<file path="src/rtl/mp_tpcs_usb4_pkg.sv">
// rtl/mp_tpcs_usb4_pkg.sv - shared rate codes, FSM states and default widths
package mp_tpcs_usb4_pkg;

   localparam logic [1:0] RATE_G2 = 2'b00;
   localparam logic [1:0] RATE_G3 = 2'b01;
   localparam logic [1:0] RATE_G4 = 2'b10;

   localparam int DEF_PMA_W        = 32;
   localparam int DEF_PIPE_W       = 40;
   localparam int DEF_G4_W         = 28;
   localparam int DEF_MIN_IDLE_CYC = 8;

   typedef enum logic [1:0] {
      IDLE   = 2'd0,
      ACTIVE = 2'd1,
      DRAIN  = 2'd2
   } tx_state_e;

endpackage

</file>
<file path="src/rtl/mp_tpcs_usb4_g4_acc.sv">
// rtl/mp_tpcs_usb4_g4_acc.sv - Gen4 gearbox: packs G4_W-bit symbols into PMA_W-bit words
module mp_tpcs_usb4_g4_acc
   import mp_tpcs_usb4_pkg::*;
#(
   parameter  int PMA_W = DEF_PMA_W,
   parameter  int G4_W  = DEF_G4_W,
   localparam int CW    = $clog2(2 * PMA_W)
) (
   input  logic             clk,
   input  logic             rst_n,
   input  logic             push,
   input  logic [G4_W-1:0]  sym,
   input  logic             flush,
   input  logic             drain,
   output logic [PMA_W-1:0] word,
   output logic             word_vld,
   output logic [CW-1:0]    cnt
);

   localparam int          AW    = 2 * PMA_W;
   localparam logic [CW:0] G4_N  = (CW + 1)'(G4_W);
   localparam logic [CW:0] PMA_N = (CW + 1)'(PMA_W);

   logic [AW-1:0]    acc;
   logic [AW-1:0]    acc_new;
   logic [CW:0]      n;
   logic [CW:0]      n_rem;
   logic [PMA_W-1:0] keep_mask;

   always_comb begin
      acc_new   = acc | ({{(AW - G4_W){1'b0}}, sym} << cnt);
      n         = {1'b0, cnt} + G4_N;
      n_rem     = n - PMA_N;
      // the drain word only carries the cnt bits still pending
      keep_mask = ~({PMA_W{1'b1}} << cnt);
      word      = drain ? (acc[PMA_W-1:0] & keep_mask) : acc_new[PMA_W-1:0];
      word_vld  = drain | (push & (n >= PMA_N));
   end

   always_ff @(posedge clk or negedge rst_n) begin
      if (!rst_n) begin
         acc <= '0;
         cnt <= '0;
      end else if (flush | drain) begin
         acc <= '0;
         cnt <= '0;
      end else if (push) begin
         if (n >= PMA_N) begin
            acc <= acc_new >> PMA_W;
            cnt <= n_rem[CW-1:0];
         end else begin
            acc <= acc_new;
            cnt <= n[CW-1:0];
         end
      end
   end

endmodule

</file>
<file path="src/rtl/mp_tpcs_usb4_tx_gbox.sv">
// rtl/mp_tpcs_usb4_tx_gbox.sv - USB4 PIPE-to-PMA Tx path with Gen4 gearbox and idle sequencing
module mp_tpcs_usb4_tx_gbox
   import mp_tpcs_usb4_pkg::*;
#(
   parameter int PMA_W        = DEF_PMA_W,
   parameter int PIPE_W       = DEF_PIPE_W,
   parameter int G4_W         = DEF_G4_W,
   parameter int MIN_IDLE_CYC = DEF_MIN_IDLE_CYC
) (
   input  logic              tx_clk,
   input  logic              tx_rst_n,
   input  logic [1:0]        pipe_rate,
   input  logic [PIPE_W-1:0] pipe_tx_data,
   input  logic [3:0]        pipe_tx_elec_idle,
   input  logic              pipe_tx_data_valid,
   input  logic              override_en,
   output logic [PMA_W-1:0]  pma_tx_td,
   output logic              pma_tx_td_valid,
   output logic              pma_tx_elec_idle,
   output logic              idle_viol
);

   localparam int         CW        = $clog2(2 * PMA_W);
   localparam logic [7:0] HOLD_INIT = 8'(MIN_IDLE_CYC - 1);

   tx_state_e        state;
   logic [1:0]       rate_q;
   logic [7:0]       hold;
   logic [PMA_W-1:0] lane_word;
   logic [PMA_W-1:0] word;
   logic [PMA_W-1:0] g4_word;
   logic             g4_vld;
   logic [CW-1:0]    cnt;
   logic             req_idle;
   logic             rate_chg;
   logic             g4_mode;
   logic             take;
   logic             drain;
   logic             push;
   logic             flush;
   logic             unused_ok;

   // 8b of every 10b PIPE group carry payload at Gen2/Gen3
   for (genvar k = 0; k < PMA_W / 8; k++) begin : g_ext
      assign lane_word[8*k +: 8] = pipe_tx_data[10*k +: 8];
   end

   assign word      = override_en ? pipe_tx_data[PMA_W-1:0] : lane_word;
   assign req_idle  = ~pipe_tx_data_valid | pipe_tx_elec_idle[0];
   assign rate_chg  = (pipe_rate != rate_q);
   assign g4_mode   = (pipe_rate == RATE_G4) & ~override_en;
   assign take      = ~req_idle & ~rate_chg &
                      ((state == ACTIVE) | ((state == IDLE) & (hold == '0)));
   assign drain     = (state == ACTIVE) & (req_idle | rate_chg) & (cnt != '0);
   assign push      = take & g4_mode;
   assign flush     = (rate_chg | override_en) & ~drain;
   assign unused_ok = ^{pipe_tx_elec_idle[3:1], pipe_tx_data[PIPE_W-1:PMA_W]};

   mp_tpcs_usb4_g4_acc #(
      .PMA_W (PMA_W),
      .G4_W  (G4_W)
   ) u_g4_acc (
      .clk      (tx_clk),
      .rst_n    (tx_rst_n),
      .push     (push),
      .sym      (pipe_tx_data[G4_W-1:0]),
      .flush    (flush),
      .drain    (drain),
      .word     (g4_word),
      .word_vld (g4_vld),
      .cnt      (cnt)
   );

   always_ff @(posedge tx_clk or negedge tx_rst_n) begin
      if (!tx_rst_n) begin
         state            <= IDLE;
         rate_q           <= RATE_G2;
         hold             <= '0;
         pma_tx_td        <= '0;
         pma_tx_td_valid  <= 1'b0;
         pma_tx_elec_idle <= 1'b1;
         idle_viol        <= 1'b0;
      end else begin
         rate_q <= pipe_rate;
         if (take) begin
            state            <= ACTIVE;
            pma_tx_elec_idle <= 1'b0;
            if (g4_mode) begin
               pma_tx_td_valid <= g4_vld;
               if (g4_vld) pma_tx_td <= g4_word;
            end else begin
               pma_tx_td       <= word;
               pma_tx_td_valid <= 1'b1;
            end
         end else if (drain) begin
            state            <= DRAIN;
            pma_tx_td        <= g4_word;
            pma_tx_td_valid  <= 1'b1;
            pma_tx_elec_idle <= 1'b0;
         end else if (state == IDLE) begin
            pma_tx_td        <= '0;
            pma_tx_td_valid  <= 1'b0;
            pma_tx_elec_idle <= 1'b1;
            if (hold != '0) begin
               hold <= hold - 8'd1;
               if (!req_idle) idle_viol <= 1'b1;
            end
         end else begin
            // leaving ACTIVE with nothing buffered, or the DRAIN word has gone out
            state            <= IDLE;
            pma_tx_td        <= '0;
            pma_tx_td_valid  <= 1'b0;
            pma_tx_elec_idle <= 1'b1;
            hold             <= HOLD_INIT;
         end
      end
   end

endmodule

</file>
<file path="config.mk">
export PLATFORM = asap7
export DESIGN_NAME = mp_tpcs_usb4_tx_gbox
export DESIGN_NICKNAME = d
export VERILOG_FILES = /design/src/rtl/mp_tpcs_usb4_pkg.sv /design/src/rtl/mp_tpcs_usb4_g4_acc.sv /design/src/rtl/mp_tpcs_usb4_tx_gbox.sv
export SDC_FILE = /design/constraint.sdc
export NUM_CORES = 1
export LEC_CHECK = 0
export BUFFER_PORTS_ARGS = -buffer_cell BUFx2_ASAP7_75t_R
export CORE_MARGIN = 1
export CORE_UTILIZATION = 50
export CORNER = TC
export DETAILED_ROUTE_END_ITERATION = 10
export PLACE_DENSITY = 0.76
export RECOVER_POWER = 100
export SETUP_SLACK_MARGIN = 15.0
export SLEW_MARGIN = 20
export SYNTH_ARGS = -nofsm -noshare
export SYNTH_HDL_FRONTEND = slang
export SYNTH_SLANG_ARGS = --single-unit
</file>
<file path="constraint.sdc">
# times in ps, capacitances in fF
create_clock -name tx_clk -period 510 [get_ports tx_clk]
set_input_delay 51 -clock tx_clk [delete_from_list [all_inputs] [get_ports tx_clk]]
set_output_delay 51 -clock tx_clk [all_outputs]
set_load 2 [all_outputs]
</file>
==> flow_summary.toml, run 1 <==
[synthesis]
ys_warn_count = 1
syn_inst = 894
yosys.cell_types.count = 49
synth_seq_area_share_pct = 36.0
synthFlopType = "DFFASRHQNx1"
synth_seq_cells = 115
netlist_area_um2 = 121
async_reset_ff_share_pct = 100
avgSynthCellArea_um2 = 0.135

[layout]
fin_cells = 1187
final_cell_mix = "115 x DFFASRHQNx1, 115 x TIEHIx1, 98 x INVx1"
post-route-util_pct = 56.9
antenna_cells = 0
final_nets = 1111
syn2layout_area_growth_pct = 12.0
drive_gt1_share_pct = 31.4
stdcell_area_um2 = 136

[sta]
period_share_pct = 90.0
setup_violations = 0
max_slew_margin_pct = 22.9
grt_setup_unrepaired = "no"
skew_ps = 6.43
setup-tns-final_ps = 0
tightest_slew_ps = 247
fmax_mhz = 2180
post-route-min-period_ps = 459
slew_violations = 0
hold_viol_final = 0

[setup_path]
r2r-start = "hold[0]"
reg2regPathDepth = 7
reg2reg_slack_ps = 51
endpoint_kind = "flop"
critical_path_class = "flop to flop"
arrival_ps = 522
critPathLaunch = "hold[0]"
worstPathRequired_ps = 573
cp_max_fo = 19
reg2reg_to = "u_g4_acc.acc[60]"
start_kind = "flop"

[die]
num_io_pins = 85
die_area_um2 = 308
die_h_um = 17.6
core_um2 = 239
start_util_pct = 50.8
rows = 57
die-width_um = 17.6

[drt]
vias_per_cell = 8.52
wirelength_um = 3320
drtIter0Drc = 301
drc = 0
avgRoutedWirePerCell_um = 2.79
ant_nets = 0
first_pass_iters = 4
dr_total_vias = 10100

[hold_path]
holdPathStages = 4
min-delay-start = "pipe_tx_data[36]"
min_to = "pma_tx_td[30]"
worstHoldPathType = "input pin to flop"

[clock_tree]
htreeDepth = 4
post-cts-setup-buffers = 0
cts.sinks = 115
cts.clk_slew.worst_paths_ps = 15
cts_max_path_buffers = 2
cts_made_buffers = 17
cts_tree = "done"
cts-root-buf = "BUFx4"
clk_latency_ps = 87
cts_resized = 0

[run_status]
status = "finished clean"

[global_routing]
grt_max_degree = 57
use_m2_pct = 30.3
grtUsageTotal_pct = 13.0
use_m4_pct = 5.31
grt_pass1_wl_um = 4910
grtUsagem3_pct = 25.6
grt-ovfl-total = 0
first_global_vias = 8636
top_usage_layer = "M2"

[power_and_ir_drop]
finalPower_mw = 0.584
power_density_nw_per_um2 = 4300
leakagePower_nw = 105
ir_worst_vdd_uv = 2790

[placement]
port_buffers = 79
place_area_um2 = 131
dp.cells = 1151
dp_hpwl_um = 2400
place_congestion = 0.625

[run]
maxCapViolCount = 0
[kinds of logic after synthesis]
| family | count (synthesis) | synth area share (%) |
|---|---|---|
| AND/OR/NAND/NOR | 243 | 18.5 |
| AO/OA/AOI/OAI | 360 | 35.9 |
| other | 1 | 0.0361 |
| buffers and inverters | 172 | 9.14 |
| XOR/XNOR | 3 | 0.421 |
| flip-flops | 115 | 36.0 |
[layer usage]
layer | routed length, um | part of all wire, %
M2 | 1020 | 31
M3 | 1600 | 48
M4 | 610 | 18
M5 | 80 | 2.4
M6 | 1 | 0.030
M7 | 2 | 0.060
[worst max path at each step]
stage | endpoint | slack (ps)
finish | u_g4_acc.acc[60] | 51
detailed placement | pma_tx_td[3] | 101
CTS | u_g4_acc.acc[1] | 99
global placement | pma_tx_td[3] | 104
global route | u_g4_acc.acc[60] | 44
floorplan | pma_tx_td[20] | 198
[synth_stat cells (all sizes together), types with 2 or more instances]
master / instances / share of area (%)
DFFASRHQN: 115 / 36
INV: 99 / 3.7
AO21: 82 / 5.9
BUF: 73 / 5.5
NAND2: 68 / 5.0
AND2: 64 / 4.7
OA21: 54 / 4.6
OA211: 40 / 3.9
OR3: 34 / 2.5
AND3: 27 / 2.1
OAI22: 27 / 3.3
OAI21: 26 / 2.5
AOI21: 24 / 2.3
AO221: 20 / 2.4
AO32: 18 / 1.7
AOI22: 17 / 2.0
NOR2: 17 / 1.3
AND4: 16 / 1.4
AOI211: 14 / 2.0
OA22: 10 / 1.2
OR2: 9 / 0.65
AO22: 8 / 0.87
OA221: 6 / 1.2
AOI221: 5 / 0.84
OA33: 5 / 0.60
OR5: 3 / 0.29
AO211: 2 / 0.39
AO33: 2 / 0.24
NAND3: 2 / 0.37
XOR2: 2 / 0.29
[power by group]
group,internal [mW],switching (mW),total (mW)
Sequential,0.166,0.0120,0.178
Clock,0.177,0.126,0.303
Combinational,0.0416,0.0605,0.102
[sequential cells by signal, summed over array words and instances (netlist names)]
signal and cells:
u_g4_acc.acc 64, pma_tx_td 32, hold 8, u_g4_acc.cnt 4, rate_q 2, state 2, idle_viol 1, pma_tx_elec_idle 1
pma_tx_td_valid 1
[critical path, cell delays in order (launching register included)]
cell,delay [ps]
DFFASRHQNx1,88
AND4x2,51
AO21x1,37
NAND3x1,38
INVx1,86
AND3x4,69
NOR2x2,41
NOR2x1,18
[stage by stage]
stage               setup WS (ps)  hold WS (ps)
floorplan                     198          24.3
global placement              104          55.8
detailed placement            101          56.1
CTS                          99.4          3.98
global route                 43.7          3.65
finish                       51.1          6.00
[timing repair]
action | in CTS | in global routing
hold buffers | 5 | 0
hold endpoints to repair | 50 | 0
endpoints found under the setup margin | 0 | 0
[area by class of cell]
type / instances / area, um^2
fill: 1289 / 103
timing repair buffer: 107 / 8.12
tap: 114 / 3.32
multi-input combinational: 606 / 66.2
inverter: 99 / 4.34
clock buffer: 21 / 4.16
clock inverter: 10 / 0.875
tie: 115 / 5.03
sequential: 115 / 43.6
Power figures use the tool's default switching activity.
==> run 2, diff against run 1 <==
Settings changed: ABC_AREA set to 1, PLACE_DENSITY 0.76 to 0.75.
==> flow_summary.toml, run 2 <==
[synthesis]
yosys.cell_count.top_type = "OAI21x1"
synth-compound-area-share_pct = 34.6
avgSynthCellArea_um2 = 0.121
synthSimpleGateAreaFrac_pct = 25.7
synthFlopType = "DFFASRHQNx1"
netlist_top_cells_area = "DFFASRHQNx1 31%, OAI21x1 14%, AOI21x1 10%"
synthDominantCellAreaShare_pct = 31.2
yosys.cell_types.count = 30
synth_comb_area_leader = "compound AO/OA/AOI/OAI gates"
synth_seq_area_share_pct = 31.2
synth_top_cell_by_area = "DFFASRHQNx1"
async_reset_ff_share_pct = 100
synth_common_cells = "172 x OAI21x1, 150 x NOR2x1, 124 x INVx1"
synth_seq_cells = 115
synth_adder_area_share_pct = 0
ys_warn_count = 1
syn_inst = 1151
synthXorXnorAreaFrac_pct = 0.575
netlist_area_um2 = 140

[run]
maxCapViolCount = 0

[layout]
layout_commonest_cell = "OAI21x1"
final_nets = 1378
post-route-util_pct = 57.2
drive_gt1_share_pct = 20.5
syn2layout_area_growth_pct = 12.3
fin_cells = 1463
largest_registers = "u_g4_acc.acc (64), pma_tx_td (32), hold (8)"
multi_input_area_um2 = 84.7
antenna_cells = 0
seq_area_um2 = 43.6
stdcell_area_um2 = 157
largest_register = "u_g4_acc.acc"
final_cell_mix = "172 x OAI21x1, 152 x NOR2x1, 122 x INVx1"
fillers = 1520
largest_reg_flops = 64

[power_and_ir_drop]
p_clk_share_pct = 50.8
switching_share_pct = 32.4
seq_power_share_pct = 29.2
p_sw_mw = 0.211
leakagePower_nw = 127
ir_worst_vdd_uv = 4770
power_density_nw_per_um2 = 4160
p_int_mw = 0.441
finalPower_mw = 0.652
p_comb_share_pct = 19.9

[sta]
setup-tns-final_ps = 0
whs_ps = 8.25
hold_viol_final = 0
slew_violations = 0
worst_slack_ps = 44.1
period_share_pct = 91.4
grt_setup_unrepaired = "no"
fmax_mhz = 2150
skew_ps = 5.12
max_slew_margin_pct = 15.4
post-route-min-period_ps = 466
tightest_slew_ps = 271
setup_violations = 0

[global_routing]
top_usage_layer = "M2"
grt_pass1_wl_um = 5450
first_global_vias = 9931
grt-ovfl-total = 0
use_m2_pct = 29.1
grtUsagem3_pct = 26.3
grt_max_degree = 59
grtUsageTotal_pct = 12.6
use_m4_pct = 3.14

[setup_path]
crit_chain = "NAND2x2 -> NOR2x1 -> NOR2x2 -> OAI21x1 -> AND2x2 -> NAND2x1 -> BUFx3 -> NOR2x1 -> AO21x1"
worst_path_largest_cell_delay_ps = 87
cp_top_family = "simple AND/OR/NAND/NOR gates"
critical_path_class = "flop to flop"
endpoint_kind = "flop"
start_kind = "flop"
cp_slowest_cell = "BUFx3"
worstPathRequired_ps = 586
arrival_ps = 542
cp_num_buf_inv = 1
path_common_cell = "NOR2x1"
cp_max_fo = 39

[drt]
ant_nets = 0
drtIter0Drc = 198
drc = 0
vias_per_cell = 7.47
first_pass_iters = 4
dr_total_vias = 10900
wirelength_um = 3530
avgRoutedWirePerCell_um = 2.41

[placement]
port_buffers = 79
dp.cells = 1425
dpl_worst_slack_ps = 73.7
dp_hpwl_um = 2520
place_congestion = 0.634
place_area_um2 = 151

[clock_tree]
cts_tree = "done"
cts.sinks = 115
htreeDepth = 4
cts_max_path_buffers = 2
cts.clk_slew.worst_paths_ps = 14
cts-root-buf = "BUFx4"
cts_made_buffers = 17
clk_latency_ps = 85

[die]
die-width_um = 18.7
rows = 61
num_io_pins = 85
die_area_um2 = 350
die_h_um = 18.7
core_um2 = 274
start_util_pct = 51.0

[run_status]
status = "finished clean"

[hold_path]
worstHoldPathType = "input pin to flop"
run 2: changes by cell type after synthesis, sizes merged, moves of 30 or more:
cell	previous run	this run
AOI21	24	121
OAI21	26	172
OA211	40	5
NAND2	68	124
INV	99	129
NOR2	17	154
run 2: layout make-up:
cell class | count | area share, %
Multi-Input combinational cell | 839 | 54.0
Sequential cell | 115 | 27.8
Timing Repair Buffer | 111 | 5.40
Inverter | 129 | 3.67
Clock buffer | 28 | 3.40
Tie cell | 115 | 3.21
Tap cell | 122 | 2.27
Clock inverter | 4 | 0.214
run 2: timing repair:
item,in CTS,in global routing
endpoints found under the hold margin,41,1
hold buffers,5,1
resized for setup,0,0
setup buffers,0,0
run 2: kinds of logic after synthesis:
kind of cell              count (synthesis)
AOI/OAI and AO/OA                       443
xor gates and xnor gates                  5
buffers and inverters                   196
DFF                                     115
other                                     1
and+or+nand+nor                         391
run 2: path summary, 6_finish.rpt:
check                      slack (ps)  cells after the start             from          endpoint
setup reg to reg                   44                      9  u_g4_acc.cnt[2]  u_g4_acc.acc[56]
hold / removal                      8                      3     pipe_rate[1]         rate_q[1]
max in group asynchronous         303                      4         tx_rst_n  u_g4_acc.acc[40]
min in group asynchronous          39                      3         tx_rst_n     pma_tx_td[30]
setup / recovery                   44                      9  u_g4_acc.cnt[2]  u_g4_acc.acc[56]
hold reg to reg                    56                      1  u_g4_acc.acc[1]   u_g4_acc.acc[1]
run 2: worst min-delay path: cells and delay by family:
kind | cells | cell delay, ps
buffers and inverters | 3 | 54
run 2: power groups by stage:
stage	Sequential, mW	Combinational [mW]	Clock [mW]
2_1_floorplan	0.193	0.107	0
3_3_place_gp	0.194	0.128	0
3_5_place_dp	0.194	0.131	0
4_1_cts	0.191	0.131	0.334
5_1_grt	0.191	0.137	0.343
6_report	0.191	0.130	0.332
run 2: routing by layer:
metal	up-vias	wire, um
M1	4000	-
M2	5999	1180
M3	859	1780
M4	77	475
M5	0	92
M6	0	0
M7	-	0
==> run 3, diff against run 2 <==
Settings changed: CTS_BUF_LIST set to BUFx8_ASAP7_75t_R.
==> flow_summary.toml, run 3 (synthesis gave the netlist of run 2 again) <==
[clock_tree]
htreeDepth = 4
clk_latency_ps = 64
cts.clk_slew.worst_paths_ps = 15
cts-root-buf = "BUFx8"
cts_resized = 0
cts_tree = "done"
cts_made_buffers = 17
cts_max_path_buffers = 2
cts.sinks = 115
post-cts-setup-buffers = 0
hold_buffers = 2

[sta]
post-route-min-period_ps = 463
period_share_pct = 90.7
setup-tns-final_ps = 0
fmax_mhz = 2160
max_slew_margin_pct = 16.7
skew_ps = 4.36
tightest_slew_ps = 267
grt_setup_unrepaired = "no"
slew_violations = 0
setup_violations = 0
hold_viol_final = 0

[setup_path]
reg2regPathDepth = 9
path_common_cell = "NOR2x1"
worstPathRequired_ps = 566
reg2reg_to = "u_g4_acc.acc[56]"
endpoint_kind = "flop"
critical_path_class = "flop to flop"
reg2reg_slack_ps = 47
arrival_ps = 518
start_kind = "flop"
crit_chain = "NAND2x2 -> NOR2x1 -> NOR2x2 -> OAI21x1 -> AND2x2 -> NAND2x1 -> BUFx3 -> NOR2x1 -> AO21x1"
worst_path_largest_cell_delay_ps = 87
cp_max_fo = 39
cp_slowest_cell = "BUFx3"
r2r-start = "u_g4_acc.cnt[2]"

[hold_path]
worstHoldPathType = "input pin to flop"
min-delay-start = "pipe_rate[1]"
min_to = "rate_q[1]"
holdPathStages = 2

[placement]
place_area_um2 = 151
dp_hpwl_um = 2520
port_buffers = 79
place_congestion = 0.634

[die]
die-width_um = 18.7
die_area_um2 = 350
num_io_pins = 85
core_um2 = 274
rows = 61
die_h_um = 18.7
start_util_pct = 51.0

[drt]
dr_total_vias = 10900
drtIter0Drc = 191
avgRoutedWirePerCell_um = 2.41
drc = 0
vias_per_cell = 7.47
first_pass_iters = 5
wirelength_um = 3510
ant_nets = 0

[global_routing]
use_m2_pct = 29.1
grtUsagem3_pct = 26.2
first_global_vias = 9869
use_m4_pct = 3.57
grtUsageTotal_pct = 12.5
grt-ovfl-total = 0
top_usage_layer = "M2"
grt_max_degree = 59
grt_pass1_wl_um = 5430

[run]
maxCapViolCount = 0

[layout]
final_nets = 1374
largest_register = "u_g4_acc.acc"
layout_commonest_cell = "OAI21x1"
largest_reg_flops = 64
antenna_cells = 0
stdcell_area_um2 = 155
largest_registers = "u_g4_acc.acc (64), pma_tx_td (32), hold (8)"
final_cell_mix = "172 x OAI21x1, 152 x NOR2x1, 123 x INVx1"
drive_gt1_share_pct = 20.2
post-route-util_pct = 56.7
syn2layout_area_growth_pct = 11.3

[power_and_ir_drop]
switching_share_pct = 35.4
p_sw_mw = 0.206
leakagePower_nw = 125
ir_worst_vdd_uv = 4760
p_clk_share_pct = 45.0
p_int_mw = 0.376
seq_power_share_pct = 32.7
p_comb_share_pct = 22.2
power_density_nw_per_um2 = 3750

[run_status]
status = "finished clean"
## run 3: critical path, delay by kind of cell, from the launching register on
| family | cells | cell delay [ps] |
|---|---|---|
| AO/OA/AOI/OAI | 2 | 42 |
| buffers and inverters | 1 | 87 |
| flip-flops | 1 | 69 |
| AND/OR/NAND/NOR | 6 | 234 |
## run 3: layer usage
metal	vias to the layer above	routed length [um]	share of wire, %
M5	0	80	2.3
M7	-	0	0
M2	5946	1160	33
M4	93	504	14
M1	3992	-	-
M6	0	0	0
M3	861	1770	50
## run 3: through the flow
stage | cells | hold slack [ps] | power, mW | setup WS [ps]
after floorplan | 1265 | 24.3 | 0.300 | 171
after global placement | 1425 | 56.4 | 0.322 | 78.6
after detailed placement | 1425 | 56.9 | 0.325 | 73.7
after CTS | 1459 | 7.90 | 0.585 | 76.8
after global routing | 1459 | 6.98 | 0.600 | 31.9
final | 1459 | 9.96 | 0.582 | 47.4
## run 3: worst max-delay path by stage
stage                                from          endpoint  slack (ps)  cells past startpoint
after floorplan           u_g4_acc.cnt[2]  u_g4_acc.acc[22]         171                     10
after global placement    u_g4_acc.cnt[5]  u_g4_acc.acc[11]          79                      9
after detailed placement  u_g4_acc.cnt[5]  u_g4_acc.acc[10]          74                      9
after CTS                 u_g4_acc.cnt[5]  u_g4_acc.acc[10]          77                      9
after global routing      u_g4_acc.cnt[2]  u_g4_acc.acc[51]          32                      9
final                     u_g4_acc.cnt[2]  u_g4_acc.acc[56]          47                      9
## run 3: layout make-up
class / instances / area [um^2]
Fill cell: 1519 / 119
Timing Repair Buffer: 107 / 8.16
Tie cell: 115 / 5.03
Clock inverter: 10 / 0.671
Sequential cell: 115 / 43.6
Multi-Input combinational cell: 839 / 84.7
Clock buffer: 22 / 3.85
Tap cell: 122 / 3.56
Inverter: 129 / 5.76
## run 3: power by group through the flow
stage	logic, mW	registers [mW]	clock network (mW)
2_1_floorplan	0.107	0.193	0
3_3_place_gp	0.128	0.194	0
3_5_place_dp	0.131	0.194	0
4_1_cts	0.131	0.191	0.263
5_1_grt	0.136	0.191	0.273
6_report	0.130	0.190	0.262
